File: config.mk
export PLATFORM = asap7
export DESIGN_NAME = fetch_pc_unit
export DESIGN_NICKNAME = d
export VERILOG_FILES = /design/src/rtl/fetch_pc_unit_pkg.sv /design/src/rtl/fetch_skid_buf.sv /design/src/rtl/fetch_pc_unit.sv
export SDC_FILE = /design/constraint.sdc
export NUM_CORES = 1
export LEC_CHECK = 0
export ABC_AREA = 1
export BUFFER_PORTS_ARGS = -buffer_cell BUFx2_ASAP7_75t_R
export CAP_MARGIN = 20
export CORE_ASPECT_RATIO = 0.6
export CORE_MARGIN = 1.2
export CORE_UTILIZATION = 52
export CORNER = TC
export CTS_BUF_LIST = BUFx4_ASAP7_75t_R BUFx8_ASAP7_75t_R BUFx16f_ASAP7_75t_R
export CTS_CLUSTER_SIZE = 20
export DETAILED_ROUTE_END_ITERATION = 16
export PLACE_DENSITY = 0.74
export SETUP_SLACK_MARGIN = 15.0
export SLEW_MARGIN = 0
export SYNTH_ARGS = -nofsm -noshare
export SYNTH_HDL_FRONTEND = slang
export SYNTH_SLANG_ARGS = --single-unit
File: constraint.sdc
# times in ps, capacitances in fF
create_clock -name f_i_clk -period 300 [get_ports f_i_clk]
set_input_delay 15 -clock f_i_clk [delete_from_list [all_inputs] [get_ports f_i_clk]]
set_output_delay 15 -clock f_i_clk [all_outputs]
set_load 5 [all_outputs]
File: src/rtl/fetch_pc_unit_pkg.sv
// Shared definitions for the instruction-fetch front end: default PC width
// and the fetch FSM state encodings. Optional feature macro used by the
// block: FETCH_MISALIGN_CHECK_EN.
`ifndef PC_WIDTH
`define PC_WIDTH 32
`endif

package fetch_pc_unit_pkg;

  typedef logic [1:0] fetch_state_t;

  localparam fetch_state_t FETCH_IDLE = 2'd0;
  localparam fetch_state_t FETCH_REQ  = 2'd1;
  localparam fetch_state_t FETCH_WAIT = 2'd2;
  localparam fetch_state_t FETCH_DROP = 2'd3;

endpackage

File: src/rtl/fetch_skid_buf.sv
// One-entry holding buffer for {instr, pc}. Catches a fetch response that
// arrives while the IF/ID register is frozen by a stall. Flush wins over
// load, load wins over drain.
module fetch_skid_buf
  import fetch_pc_unit_pkg::*;
#(
  parameter int PC_WIDTH = 32,
  parameter int IWIDTH   = 32
) (
  input  logic                clk_i,
  input  logic                rst_n_i,
  input  logic                flush_i,
  input  logic                load_i,
  input  logic                drain_i,
  input  logic [IWIDTH-1:0]   instr_i,
  input  logic [PC_WIDTH-1:0] pc_i,
  output logic                valid_o,
  output logic [IWIDTH-1:0]   instr_o,
  output logic [PC_WIDTH-1:0] pc_o
);

  logic                valid_q, valid_d;
  logic [IWIDTH-1:0]   instr_q, instr_d;
  logic [PC_WIDTH-1:0] pc_q, pc_d;

  // Next-state selection for the single entry.
  always_comb begin
    valid_d = valid_q;
    instr_d = instr_q;
    pc_d    = pc_q;
    if (flush_i) begin
      valid_d = 1'b0;
    end else if (load_i) begin
      valid_d = 1'b1;
      instr_d = instr_i;
      pc_d    = pc_i;
    end else if (drain_i) begin
      valid_d = 1'b0;
    end
  end

  // Entry storage with synchronous active-low reset.
  always_ff @(posedge clk_i) begin
    if (!rst_n_i) begin
      valid_q <= 1'b0;
      instr_q <= '0;
      pc_q    <= '0;
    end else begin
      valid_q <= valid_d;
      instr_q <= instr_d;
      pc_q    <= pc_d;
    end
  end

  assign valid_o = valid_q;
  assign instr_o = instr_q;
  assign pc_o    = pc_q;

endmodule

File: src/rtl/fetch_pc_unit.sv
// Instruction-fetch front end: owns the PC, keeps at most one imem request
// outstanding, and presents {instr, pc, pc+4} to IF/ID. An EX redirect
// withdraws pending work and drops any wrong-path response still in flight.
// Optional feature: define FETCH_MISALIGN_CHECK_EN to trap misaligned
// redirect targets instead of silently clearing the low address bits.
`ifndef PC_WIDTH
`define PC_WIDTH 32
`endif

module fetch_pc_unit
  import fetch_pc_unit_pkg::*;
#(
  parameter int                  PC_WIDTH = `PC_WIDTH,
  parameter int                  IWIDTH   = 32,
  parameter logic [PC_WIDTH-1:0] RESET_PC = '0
) (
  input  logic                f_i_clk,
  input  logic                f_i_rst_n,
  input  logic                f_i_change_pc,
  input  logic [PC_WIDTH-1:0] f_i_alu_pc,
  input  logic                f_i_stall,
  output logic                f_o_imem_req_valid,
  output logic [PC_WIDTH-1:0] f_o_imem_addr,
  input  logic                f_i_imem_req_ready,
  input  logic                f_i_imem_rsp_valid,
  input  logic [IWIDTH-1:0]   f_i_imem_rsp_data,
  output logic                f_o_valid,
  output logic [IWIDTH-1:0]   f_o_instr,
  output logic [PC_WIDTH-1:0] f_o_pc,
  output logic [PC_WIDTH-1:0] f_o_pc_plus4
`ifdef FETCH_MISALIGN_CHECK_EN
  ,
  output logic                f_o_misalign
`endif
);

  localparam logic [PC_WIDTH-1:0] PC_STEP    = PC_WIDTH'(4);
  localparam logic [PC_WIDTH-1:0] ALIGN_MASK = ~PC_WIDTH'(3);

  fetch_state_t        state_q, state_d;
  logic [PC_WIDTH-1:0] pc_q, pc_d, pc_next;
  logic                out_valid_q, out_valid_d;
  logic [IWIDTH-1:0]   out_instr_q, out_instr_d;
  logic [PC_WIDTH-1:0] out_pc_q, out_pc_d;
  logic [PC_WIDTH-1:0] out_pc4_q, out_pc4_d;

  logic                hold, rsp_in_wait, issue, outstanding;
  logic                bad_target, misalign_flag;
  logic [PC_WIDTH-1:0] target;

  logic                skid_valid, skid_load, skid_drain;
  logic [IWIDTH-1:0]   skid_instr;
  logic [PC_WIDTH-1:0] skid_pc;

`ifdef FETCH_MISALIGN_CHECK_EN
  logic misalign_q, misalign_d;

  assign bad_target    = |f_i_alu_pc[1:0];
  assign target        = f_i_alu_pc;
  assign misalign_flag = misalign_q;
  assign f_o_misalign  = misalign_q;

  // Flag is (re)evaluated only on a redirect, so it sticks until the next one.
  always_comb begin
    misalign_d = misalign_q;
    if (f_i_change_pc) misalign_d = bad_target;
  end

  // Misalignment flag register.
  always_ff @(posedge f_i_clk) begin
    if (!f_i_rst_n) misalign_q <= 1'b0;
    else            misalign_q <= misalign_d;
  end
`else
  assign bad_target    = 1'b0;
  assign target        = f_i_alu_pc & ALIGN_MASK;
  assign misalign_flag = 1'b0;
`endif

  fetch_skid_buf #(
    .PC_WIDTH (PC_WIDTH),
    .IWIDTH   (IWIDTH)
  ) u_skid (
    .clk_i   (f_i_clk),
    .rst_n_i (f_i_rst_n),
    .flush_i (f_i_change_pc),
    .load_i  (skid_load),
    .drain_i (skid_drain),
    .instr_i (f_i_imem_rsp_data),
    .pc_i    (pc_q),
    .valid_o (skid_valid),
    .instr_o (skid_instr),
    .pc_o    (skid_pc)
  );

  // Request generation. In WAIT the next request is chained combinationally
  // off the response, so its address is already pc+4.
  always_comb begin
    hold        = f_i_stall & out_valid_q;
    pc_next     = pc_q + PC_STEP;
    rsp_in_wait = (state_q == FETCH_WAIT) & f_i_imem_rsp_valid;
    outstanding = ((state_q == FETCH_WAIT) | (state_q == FETCH_DROP)) & ~f_i_imem_rsp_valid;
    issue       = 1'b0;
    case (state_q)
      FETCH_REQ:  issue = ~skid_valid;
      FETCH_WAIT: issue = rsp_in_wait & ~hold & ~skid_valid;
      default:    issue = 1'b0;
    endcase
    issue              = issue & ~f_i_change_pc;
    f_o_imem_req_valid = issue;
    f_o_imem_addr      = (state_q == FETCH_WAIT) ? pc_next : pc_q;
  end

  // FSM, PC and IF/ID register next state; redirect overrides everything.
  always_comb begin
    state_d     = state_q;
    pc_d        = pc_q;
    out_valid_d = out_valid_q;
    out_instr_d = out_instr_q;
    out_pc_d    = out_pc_q;
    out_pc4_d   = out_pc4_q;
    skid_load   = 1'b0;
    skid_drain  = 1'b0;

    // Anything not held is taken by IF/ID this cycle.
    if (!hold) out_valid_d = 1'b0;

    if (skid_valid && !f_i_stall) begin
      out_valid_d = 1'b1;
      out_instr_d = skid_instr;
      out_pc_d    = skid_pc;
      out_pc4_d   = skid_pc + PC_STEP;
      skid_drain  = 1'b1;
    end

    case (state_q)
      FETCH_IDLE: if (!misalign_flag) state_d = FETCH_REQ;
      FETCH_REQ:  if (issue && f_i_imem_req_ready) state_d = FETCH_WAIT;
      FETCH_WAIT: begin
        if (rsp_in_wait) begin
          pc_d = pc_next;
          if (hold) begin
            skid_load = 1'b1;
          end else begin
            out_valid_d = 1'b1;
            out_instr_d = f_i_imem_rsp_data;
            out_pc_d    = pc_q;
            out_pc4_d   = pc_next;
          end
          state_d = (issue && f_i_imem_req_ready) ? FETCH_WAIT : FETCH_REQ;
        end
      end
      FETCH_DROP: if (f_i_imem_rsp_valid) state_d = misalign_flag ? FETCH_IDLE : FETCH_REQ;
      default:    state_d = FETCH_IDLE;
    endcase

    if (f_i_change_pc) begin
      pc_d        = target;
      out_valid_d = 1'b0;
      skid_load   = 1'b0;
      skid_drain  = 1'b0;
      // A wrong-path response still in flight must be swallowed first, even
      // for a trapped target; DROP then parks in IDLE while the flag is set.
      if (outstanding)     state_d = FETCH_DROP;
      else if (bad_target) state_d = FETCH_IDLE;
      else                 state_d = FETCH_REQ;
    end
  end

  // State registers with synchronous active-low reset.
  always_ff @(posedge f_i_clk) begin
    if (!f_i_rst_n) begin
      state_q     <= FETCH_IDLE;
      pc_q        <= RESET_PC;
      out_valid_q <= 1'b0;
      out_instr_q <= '0;
      out_pc_q    <= '0;
      out_pc4_q   <= '0;
    end else begin
      state_q     <= state_d;
      pc_q        <= pc_d;
      out_valid_q <= out_valid_d;
      out_instr_q <= out_instr_d;
      out_pc_q    <= out_pc_d;
      out_pc4_q   <= out_pc4_d;
    end
  end

  assign f_o_valid    = out_valid_q;
  assign f_o_instr    = out_instr_q;
  assign f_o_pc       = out_pc_q;
  assign f_o_pc_plus4 = out_pc4_q;

endmodule
# Word-level counts from Yosys, hierarchy flattened
# Cells that the tools add are included.
[classes] addsub=2 n_mul=0 n_div=0 magnitude_cmp=0 n_eq_ne=6 shift=0 muxes=37 n_bitwise=12 n_reduce_logical=12
[op_table] operator="$mux W32" n=16
[op_table] operator="$add A32 B3 Y32 const B" n=2
[op_table] operator="$mux W1" n=13
[op_table] operator="$mux W2" n=6
[op_table] operator="$ne A3 B3 Y1 const B" n=3
[op_table] operator="$pmux W2 S4" n=1
[op_table] operator="$and A1 B1 Y1" n=6
[op_table] operator="$reduce_and A2 Y1" n=3
[op_table] operator="$reduce_bool A2 Y1" n=3
[op_table] operator="$not A1 Y1" n=5
[op_table] operator="$eq A2 B2 Y1 const B" n=2
[op_table] operator="$reduce_and A3 Y1" n=1
[op_table] operator="$eq A2 B1 Y1 const B" n=1
[op_table] operator="$logic_and A1 B1 Y1" n=2
[op_table] operator="$logic_not A2 Y1" n=1
[op_table] operator="$pmux W1 S2" n=1
[op_table] operator="$reduce_or A2 Y1" n=1
[op_table] operator="$logic_not A1 Y1" n=1
[op_table] operator="$or A1 B1 Y1" n=1
[totals] register_bits=196 latch_bits=0 mem_bits_rw=0 mem_bits_ro=0 input_bits=70 out_inout_bits=130 wordCells=79 n_memories=0

# Depth between registers and ports, before layout
# Gate-level depths: netlist of the first run.
[logic_depth] word_depth=11 mapped_depth=10 ltp_nobuf=10

# Modules after synthesis
# From an unflattened synthesis of the first run, not the netlist that was laid out.
[unflattened] cells_unflattened=1453 hier_area_um2=176.608
[modules_own_cells] module="fetch_pc_unit" n_inst=1 cells_each=1091 area_each_um2=125.184 seq_area_each_um2=37.616
[modules_own_cells] module="fetch_skid_buf" n_inst=1 cells_each=362 area_each_um2=51.424 seq_area_each_um2=18.954

# Least setup slack after synthesis of the first run
# No wires, ideal clock.
[synth_path] path_kind="register to output" start="register pc_q[2]" end="output port f_o_imem_addr[22]" arrival_ps=282.9 required_ps=285.0 slack_ps=2.1 stages_incl_launch_ff=10 path_buffers=0 path_cell_list="DFFHQNx1 -> NOR2x2 -> NAND2x2 -> NOR2x2 -> NAND2x1 -> NOR2x2 -> NAND2x2 -> NAND2x1 -> AO21x1 -> AND2x2"
[synth_via] elab_chain_len=2
[synth_rtl] item="start: declaration" line="fetch_pc_unit.sv:41" source="logic [PC_WIDTH-1:0] pc_q, pc_d, pc_next;"
[synth_rtl] item="start signal: assignment" line="fetch_pc_unit.sv:181" source="pc_q <= pc_d;"
[synth_rtl] item="$add A32 B3 Y32" line="fetch_pc_unit.sv:100" source="pc_next = pc_q + PC_STEP;"
[synth_rtl] item="$mux W32" line="fetch_pc_unit.sv:111" source="f_o_imem_addr = (state_q == FETCH_WAIT) ? pc_next : pc_q;"
[synth_rtl] item="end: declaration" line="fetch_pc_unit.sv:23" source="output logic [PC_WIDTH-1:0] f_o_imem_addr,"
# No other way between the ends.

# Worst setup path in the final report of the first run
[layout_path] start="register pc_q[2]" end="output port f_o_imem_addr[21]"
# Same word-level chain as after synthesis.

==> run summary, run 1 <==
outcome - finished with violations
failing checks - negative setup slack
slew margin rel. - 51.6%
Sink Count - 192
LEAKAGE - 0.258 uW
largest net degree at the start of global routing - 45
crit path DAT - 361 ps
Simple-Gate Fraction of Synth Area - 20.8%
post-route ant nets - 0
WP buf/inv - 2
Yosys reg bits - 192
post-synthesis adder-cell area fraction - 0%
total clock buffers created by CTS - 17
Distinct cells, synth - 33
Hold Crit Class - input pin to flop
via/cell ratio - 7.50
M4 wire len - 725 um
global-route wire length before repair - 6690 um
Largest stage delay, worst path - 62 ps
Syn-to-layout area delta - 40.4%
nets@finish - 1911
hpwl dp - 3180 um
GRT Total Usage - 13.2%
Clock Skew - 9.26 ps
PortBufs - 195
area post-placement - 182 sq um
Period minus WS final - 376 ps
Critical-path top delay cell - DFFHQNx1
# IOs - 200
final slew viol count - 0
gr busiest metal - M2
R2R Setup Slk - -10 ps
RSZ-0062 raised after global routing - true
Clock Latency Late Sink - 84 ps
Core Box Area - 299 sq um
Wirelength per Cell - 2.52 um
Ant. Diodes - 0
CP top delay family - simple AND/OR/NAND/NOR gates
CP Data Required Time - 285 ps
Chip Height - 16.0 um
GRT M3 Usage - 24.5%
CTS tree - built
full die area - 401 sq um
Final WS setup - -76.4 ps
die width - 25.1 um
CP Max Fanout - 6
most frequent cells in the layout - 315 x BUFx2, 202 x INVx1, 188 x DFFHQNx1, 177 x BUFx3, 150 x OA21x2
routed wire length - 4920 um
clock buffer depth - 2
# setup viols final - 89
worst-margin pin slew - 155 ps
routed wl M3 - 2200 um
via count - 14631
leading cell type in the layout, fill and taps excluded - BUFx2
root buf cell - BUFx8
post-synthesis instance total - 1312
crit path capture type - output pin
Final GP Congestion - 0.634
yosys warns - 1
H-tree depth - 4
largest family of logic cells by synthesized area - compound AO/OA/AOI/OAI gates
Initial Util - 53.6%
Post-Syn Area per Cell - 0.122 sq um
fmax - 2.66 GHz
Finished Core Util - 75.3%
std cell rows - 49
Final period util - 125%
clock slew at reported path FFs - 14 ps
maximum vdd drop - 0.00569 V
asr flop ratio synth - 0%
crit path kind - flop to output pin
max-cap viol count - 0
Primary FF master, synth - DFFHQNx1
share of cells above drive strength 1 - 50.1%
GRT overflow - 0
M2 Use GR - 32.3%
detailed-route DRC error count - 0
Mapped Area - 160 sq um
Final Hold Vio Count - 0
compound-cell area share of the yosys netlist - 32.7%
PwrDens - 8750 nW/um^2
startpoint type of the worst setup path - flop
DR iter-0 viols - 270
vias in the first global route - 12558
overall power - 1970 uW
M2 wire length - 1810 um
final non-filler cell area - 225 sq um
Seq/Total Area, Yosys - 35.0%
setup TNS - -1666 ps
Pre-antenna DRT Iters - 4
M4 Track Usage GR - 4.74%
xor/xnor share of the synthesized area - 1.60%
critical-path cell list - NOR2x2 -> NAND2x2 -> NOR2x2 -> NAND2x2 -> NOR2x2 -> NAND2x2 -> BUFx6f -> AO21x1 -> AND2x2 -> BUFx6f
filler cell count - 1375
[report_power, final]
group	leakage, uW	internal (uW)	switching [uW]	total [uW]
combinational	0.203	157	157	314
clock	0.0124	533	330	863
sequential	0.0424	777	11.6	789
total	0.258	1470	499	1970
[metrics by stage]
stage	hold WS (ps)	std cells	setup slack, ps
after floorplan	22.7	1313	12.0
after global placement	42.2	1634	8.33
after detailed placement	42.8	1634	5.60
after CTS	0.167	1858	-74.0
after global routing	1.13	1952	-87.8
final	2.37	1952	-76.4
[cells by family (layout without fill, tap and decap cells)]
family	after synthesis	after routing
XOR/XNOR	16	16
AO/OA/AOI/OAI	454	454
AND/OR/NAND/NOR	351	354
flip-flops	192	192
other	1	2
buffers and inverters	298	836
[cells in the mapped netlist, types with 7 or more instances]
library cell | instances | area, sq um
DFFHQNx1 | 192 | 56.0
AND2x2 | 65 | 5.69
NOR3x1 | 7 | 1.12
BUFx2 | 70 | 5.10
XOR2x2 | 15 | 2.41
NOR2x2 | 8 | 1.17
OR4x1 | 8 | 0.816
NOR2x1 | 116 | 10.1
AO22x1 | 14 | 1.84
NAND3x1 | 14 | 2.25
AO21x1 | 61 | 5.34
BUFx3 | 10 | 0.875
AND3x1 | 19 | 1.66
OA21x2 | 150 | 15.3
AO32x1 | 23 | 2.68
AOI21x1 | 62 | 7.23
NAND2x1 | 89 | 7.79
OR3x1 | 7 | 0.612
OAI21x1 | 33 | 3.85
NAND2x2 | 7 | 1.02
OAI22x1 | 42 | 6.12
INVx1 | 212 | 9.27
AOI22x1 | 57 | 8.31
[registers in the layout, summed over array words and instances, names as in the netlist]
register / flops
f_o_instr: 32
u_skid.valid_o: 1
u_skid.instr_o: 32
f_o_pc_plus4: 32
f_o_pc: 32
f_o_valid: 1
pc_q: 30
state_q: 2
u_skid.pc_o: 30
[worst min-delay path, cell delays in order]
cell	delay [ps]
BUFx2	15
BUFx2	17
BUFx2	18
OA211x2	31
[what timing repair did]
action,CTS,global route
endpoints found under the hold margin,97,2
hold buffers,157,2
gates resized for setup,87,164
pin swaps,76,137
setup buffers,36,66
cloned,1,29
setup endpoints to repair,90,212
[layout make-up]
class,count,area (sq um),area share (%)
multi-input cells,824,91.4,40.7
repair buffers,588,56.4,25.1
flip-flops and latches,192,56.0,24.9
inverters,215,9.84,4.38
clock buffers,25,7.44,3.31
well taps,98,2.86,1.27
clock inverters,7,0.583,0.259
repair inverters,1,0.0875,0.0389
tie cells,2,0.0875,0.0389
[per-layer routing]
metal	part of all wire, %	vias to the layer above
M2	37	7779
M5	3.6	0
M1	-	5407
M7	0	-
M4	15	200
M6	0	0
M3	45	1245
[worst paths after layout]
path / to / from / cells past startpoint
worst max-delay path: f_o_imem_addr[21] / pc_q[2] / 10
worst min-delay path: u_skid.instr_o[18] / f_i_imem_rsp_data[18] / 4
worst max register to register: f_o_pc_plus4[14] / state_q[1] / 11
worst min register to register: f_o_instr[19] / f_o_instr[19] / 1
Note: power is estimated with default switching activity, not from simulation.
==> inputs of run 2 (changes only) <==
--- a/config.mk
+++ b/config.mk
@@ -8,14 +8,16 @@
 export ABC_AREA = 1
 export BUFFER_PORTS_ARGS = -buffer_cell BUFx2_ASAP7_75t_R
 export CAP_MARGIN = 20
+export CELL_PAD_IN_SITES_DETAIL_PLACEMENT = 1
+export CELL_PAD_IN_SITES_GLOBAL_PLACEMENT = 2
 export CORE_ASPECT_RATIO = 0.6
 export CORE_MARGIN = 1.2
-export CORE_UTILIZATION = 52
+export CORE_UTILIZATION = 34
 export CORNER = TC
-export CTS_BUF_LIST = BUFx4_ASAP7_75t_R BUFx8_ASAP7_75t_R BUFx16f_ASAP7_75t_R
+export CTS_BUF_LIST = BUFx8_ASAP7_75t_R
 export CTS_CLUSTER_SIZE = 20
 export DETAILED_ROUTE_END_ITERATION = 16
-export PLACE_DENSITY = 0.74
+export PLACE_DENSITY = 0.76
 export SETUP_SLACK_MARGIN = 15.0
 export SLEW_MARGIN = 0
 export SYNTH_ARGS = -nofsm -noshare
==> constraint.sdc (replaced) <==
# times in ps, capacitances in fF
create_clock -name f_i_clk -period 300 [get_ports f_i_clk]
set_input_delay 45 -clock f_i_clk [delete_from_list [all_inputs] [get_ports f_i_clk]]
set_output_delay 45 -clock f_i_clk [all_outputs]
set_load 5 [all_outputs]
==> run 2 against run 1 <==
  * The flow still finishes with violations (negative setup slack)
  * Critical path depth is the same
  * Clock skew down 2.7 ps
  * Clock-buffer cell count fell by 8
  * Maximum frequency is 4.7% lower
  * Final area about the same
  * Combinational power is 5% lower
  * Wire length is 14% higher
  * Critical endpoint is now f_o_imem_addr[22]
  * Largest cell class unchanged
==> run summary, run 2 (synthesis results as in run 1) <==
R2R Setup Slk - -15 ps (-5 ps)
total clock buffers created by CTS - 17 (unchanged)
Wirelength per Cell - 2.91 um (+16%)
GRT M3 Usage - 20.5% (-4.0 points)
crit path DAT - 350 ps (-12 ps)
clock slew at reported path FFs - 23 ps (+8 ps)
worst hold endpoint - u_skid.instr_o[14]
Syn-to-layout area delta - 40.4% (about the same)
GRT Total Usage - 11.0% (-2.2 points)
setup TNS - -2967 ps (-1302 ps)
worst reg2reg path endpoint - f_o_instr[17]
clock buffer depth - 2 (unchanged)
detailed-route DRC error count - 0 (unchanged)
largest net degree at the start of global routing - 38 (-16%)
hpwl dp - 3830 um (+20%)
Final Hold Vio Count - 0 (unchanged)
via/cell ratio - 7.41 (-1.2%)
nets@finish - 1831 (-4.2%)
M2 Use GR - 28.2% (-4.1 points)
Final GP Congestion - 0.590 (-7.0%)
Initial Util - 34.8% (-19 points)
Reg2Reg Depth - 12 (+1)
global-route wire length before repair - 7780 um (+16%)
routed wire length - 5620 um (+14%)
RSZ-0062 raised after global routing - true
post-route ant nets - 0 (unchanged)
root buf cell - BUFx8
M4 wire len - 568 um (-22%)
failing checks - negative setup slack
placed cells - 1749 (+7.0%)
Ant. Diodes - 0 (unchanged)
Fin Hold WS - 7.18 ps (+4.81 ps)
vias in the first global route - 12904 (+2.8%)
max-cap viol count - 0 (unchanged)
routed wl M3 - 2460 um (+11%)
CP Data Required Time - 255 ps (-30 ps)
RR Startpoint - state_q[0]
share of cells above drive strength 1 - 49.4% (-0.73 points)
critical-path cell list - NOR2x2 -> NAND2x2 -> NOR2x2 -> NAND2x2 -> NOR2x2 -> NAND2x2 -> NAND2x2 -> AO21x1 -> AND2x4 -> BUFx6f
PwrDens - 7310 nW/um^2 (-16%)
crit path capture type - output pin
LEAKAGE - 0.267 uW (+3.6%)
outcome - finished with violations
Core Box Area - 461 sq um (+54%)
slew margin rel. - 59.9% (+8.3 points)
crit path kind - flop to output pin
CP top delay family - simple AND/OR/NAND/NOR gates
maximum vdd drop - 0.00339 V (-40%)
via count - 14270 (-2.5%)
CTS tree - built
Setup WS pre-CTS - -25.5 ps (-31.1 ps)
Final WS setup - -94.7 ps (-18.4 ps)
Clock Skew - 6.56 ps (-2.70 ps)
# IOs - 200 (unchanged)
H-tree depth - 4 (unchanged)
overall power - 1640 uW (-16%)
PortBufs - 195 (unchanged)
Period minus WS final - 395 ps (+18.4 ps)
Sink Count - 192 (unchanged)
WHS Path Cells - 2 (-2)
Clock Latency Late Sink - 69 ps (-15 ps)
M2 wire length - 2440 um (+35%)
Largest stage delay, worst path - 65 ps (+3 ps)
startpoint type of the worst setup path - flop
gr busiest metal - M2
register area - 56.0 sq um (about the same)
DR iter-0 viols - 180 (-33%)
WP buf/inv - 1 (-1)
most frequent cells in the layout - 201 x INVx1, 201 x BUFx2, 191 x DFFHQNx1, 175 x BUFx3, 150 x OA21x2
final slew viol count - 0 (unchanged)
M4 Track Usage GR - 2.84% (-1.9 points)
area of the multi-input gates - 93.6 sq um (+2.4%)
# setup viols final - 162 (+82%)
Critical-path top delay cell - DFFHQNx1
Non-Filler Instances - 1927 (-1.3%)
crit-path most repeated cell - NAND2x2
GRT overflow - 0 (unchanged)
worst-margin pin slew - 128 ps (-26.5 ps)
min-delay src - f_i_imem_rsp_data[14]
std cell rows - 61 (+24%)
full die area - 584 sq um (+46%)
Final period util - 132% (+6.1 points)
fmax - 2.53 GHz (-4.7%)
die width - 30.4 um (+21%)
CP Max Fanout - 6 (unchanged)
Hold Crit Class - input pin to flop
Chip Height - 19.2 um (+20%)
filler cell count - 3076 (+120%)
Pre-antenna DRT Iters - 4 (unchanged)
-- run 2: cell count changes in the layout (fill, tap and decap cells not counted), sizes merged --
cell     before  now
NAND2        97   98
BUF         613  525
INV         223  227
AND2         68   66
CKINVDC       0    5
-- run 2: worst max path at each step --
stage | start | slack [ps] | endpoint | cells past startpoint
after floorplan | pc_q[2] | -15 | f_o_imem_addr[17] | 8
after global placement | pc_q[3] | -21 | f_o_imem_addr[22] | 10
after detailed placement | pc_q[8] | -26 | f_o_imem_addr[16] | 9
after CTS | pc_q[2] | -96 | f_o_imem_addr[22] | 10
after global routing | pc_q[8] | -110 | f_o_imem_addr[25] | 10
final | pc_q[2] | -95 | f_o_imem_addr[22] | 10
-- run 2: layout make-up --
class / instances / area share [%]
flip-flops and latches: 192 / 24.9
repair inverters: 2 / 0.130
multi-input cells: 823 / 41.7
tie cells: 2 / 0.0389
clock buffers: 17 / 1.32
inverters: 215 / 4.48
repair buffers: 508 / 24.3
clock inverters: 15 / 1.20
well taps: 153 / 1.98
-- run 2: through the flow --
stage / util [%] / instance area [sq um]
after floorplan: - / 161
after global placement: 41.2 / 190
after detailed placement: 41.2 / 190
after CTS: 46.6 / 214
after global routing: 48.8 / 225
final: 48.8 / 225
-- run 2: layer usage --
| layer | up-vias | share of wire, % |
|---|---|---|
| M1 | 5235 | - |
| M2 | 8041 | 43 |
| M3 | 825 | 44 |
| M4 | 169 | 10 |
| M5 | 0 | 2.8 |
| M6 | 0 | 0 |
| M7 | - | 0 |
-- run 2: what timing repair did --
action,in CTS,in global routing
pin swaps,122,95
gates resized for setup,238,111
endpoints found under the hold margin,38,0
hold buffers,38,0
setup endpoints to repair,150,217
setup buffers,52,32
cloned,23,11
-- run 2: power by group --
part	leakage [uW]	total, uW	switching [uW]	internal, uW
Sequential	0.0423	779	10.5	768
Combinational	0.219	299	156	143
Clock	0.00630	566	337	229
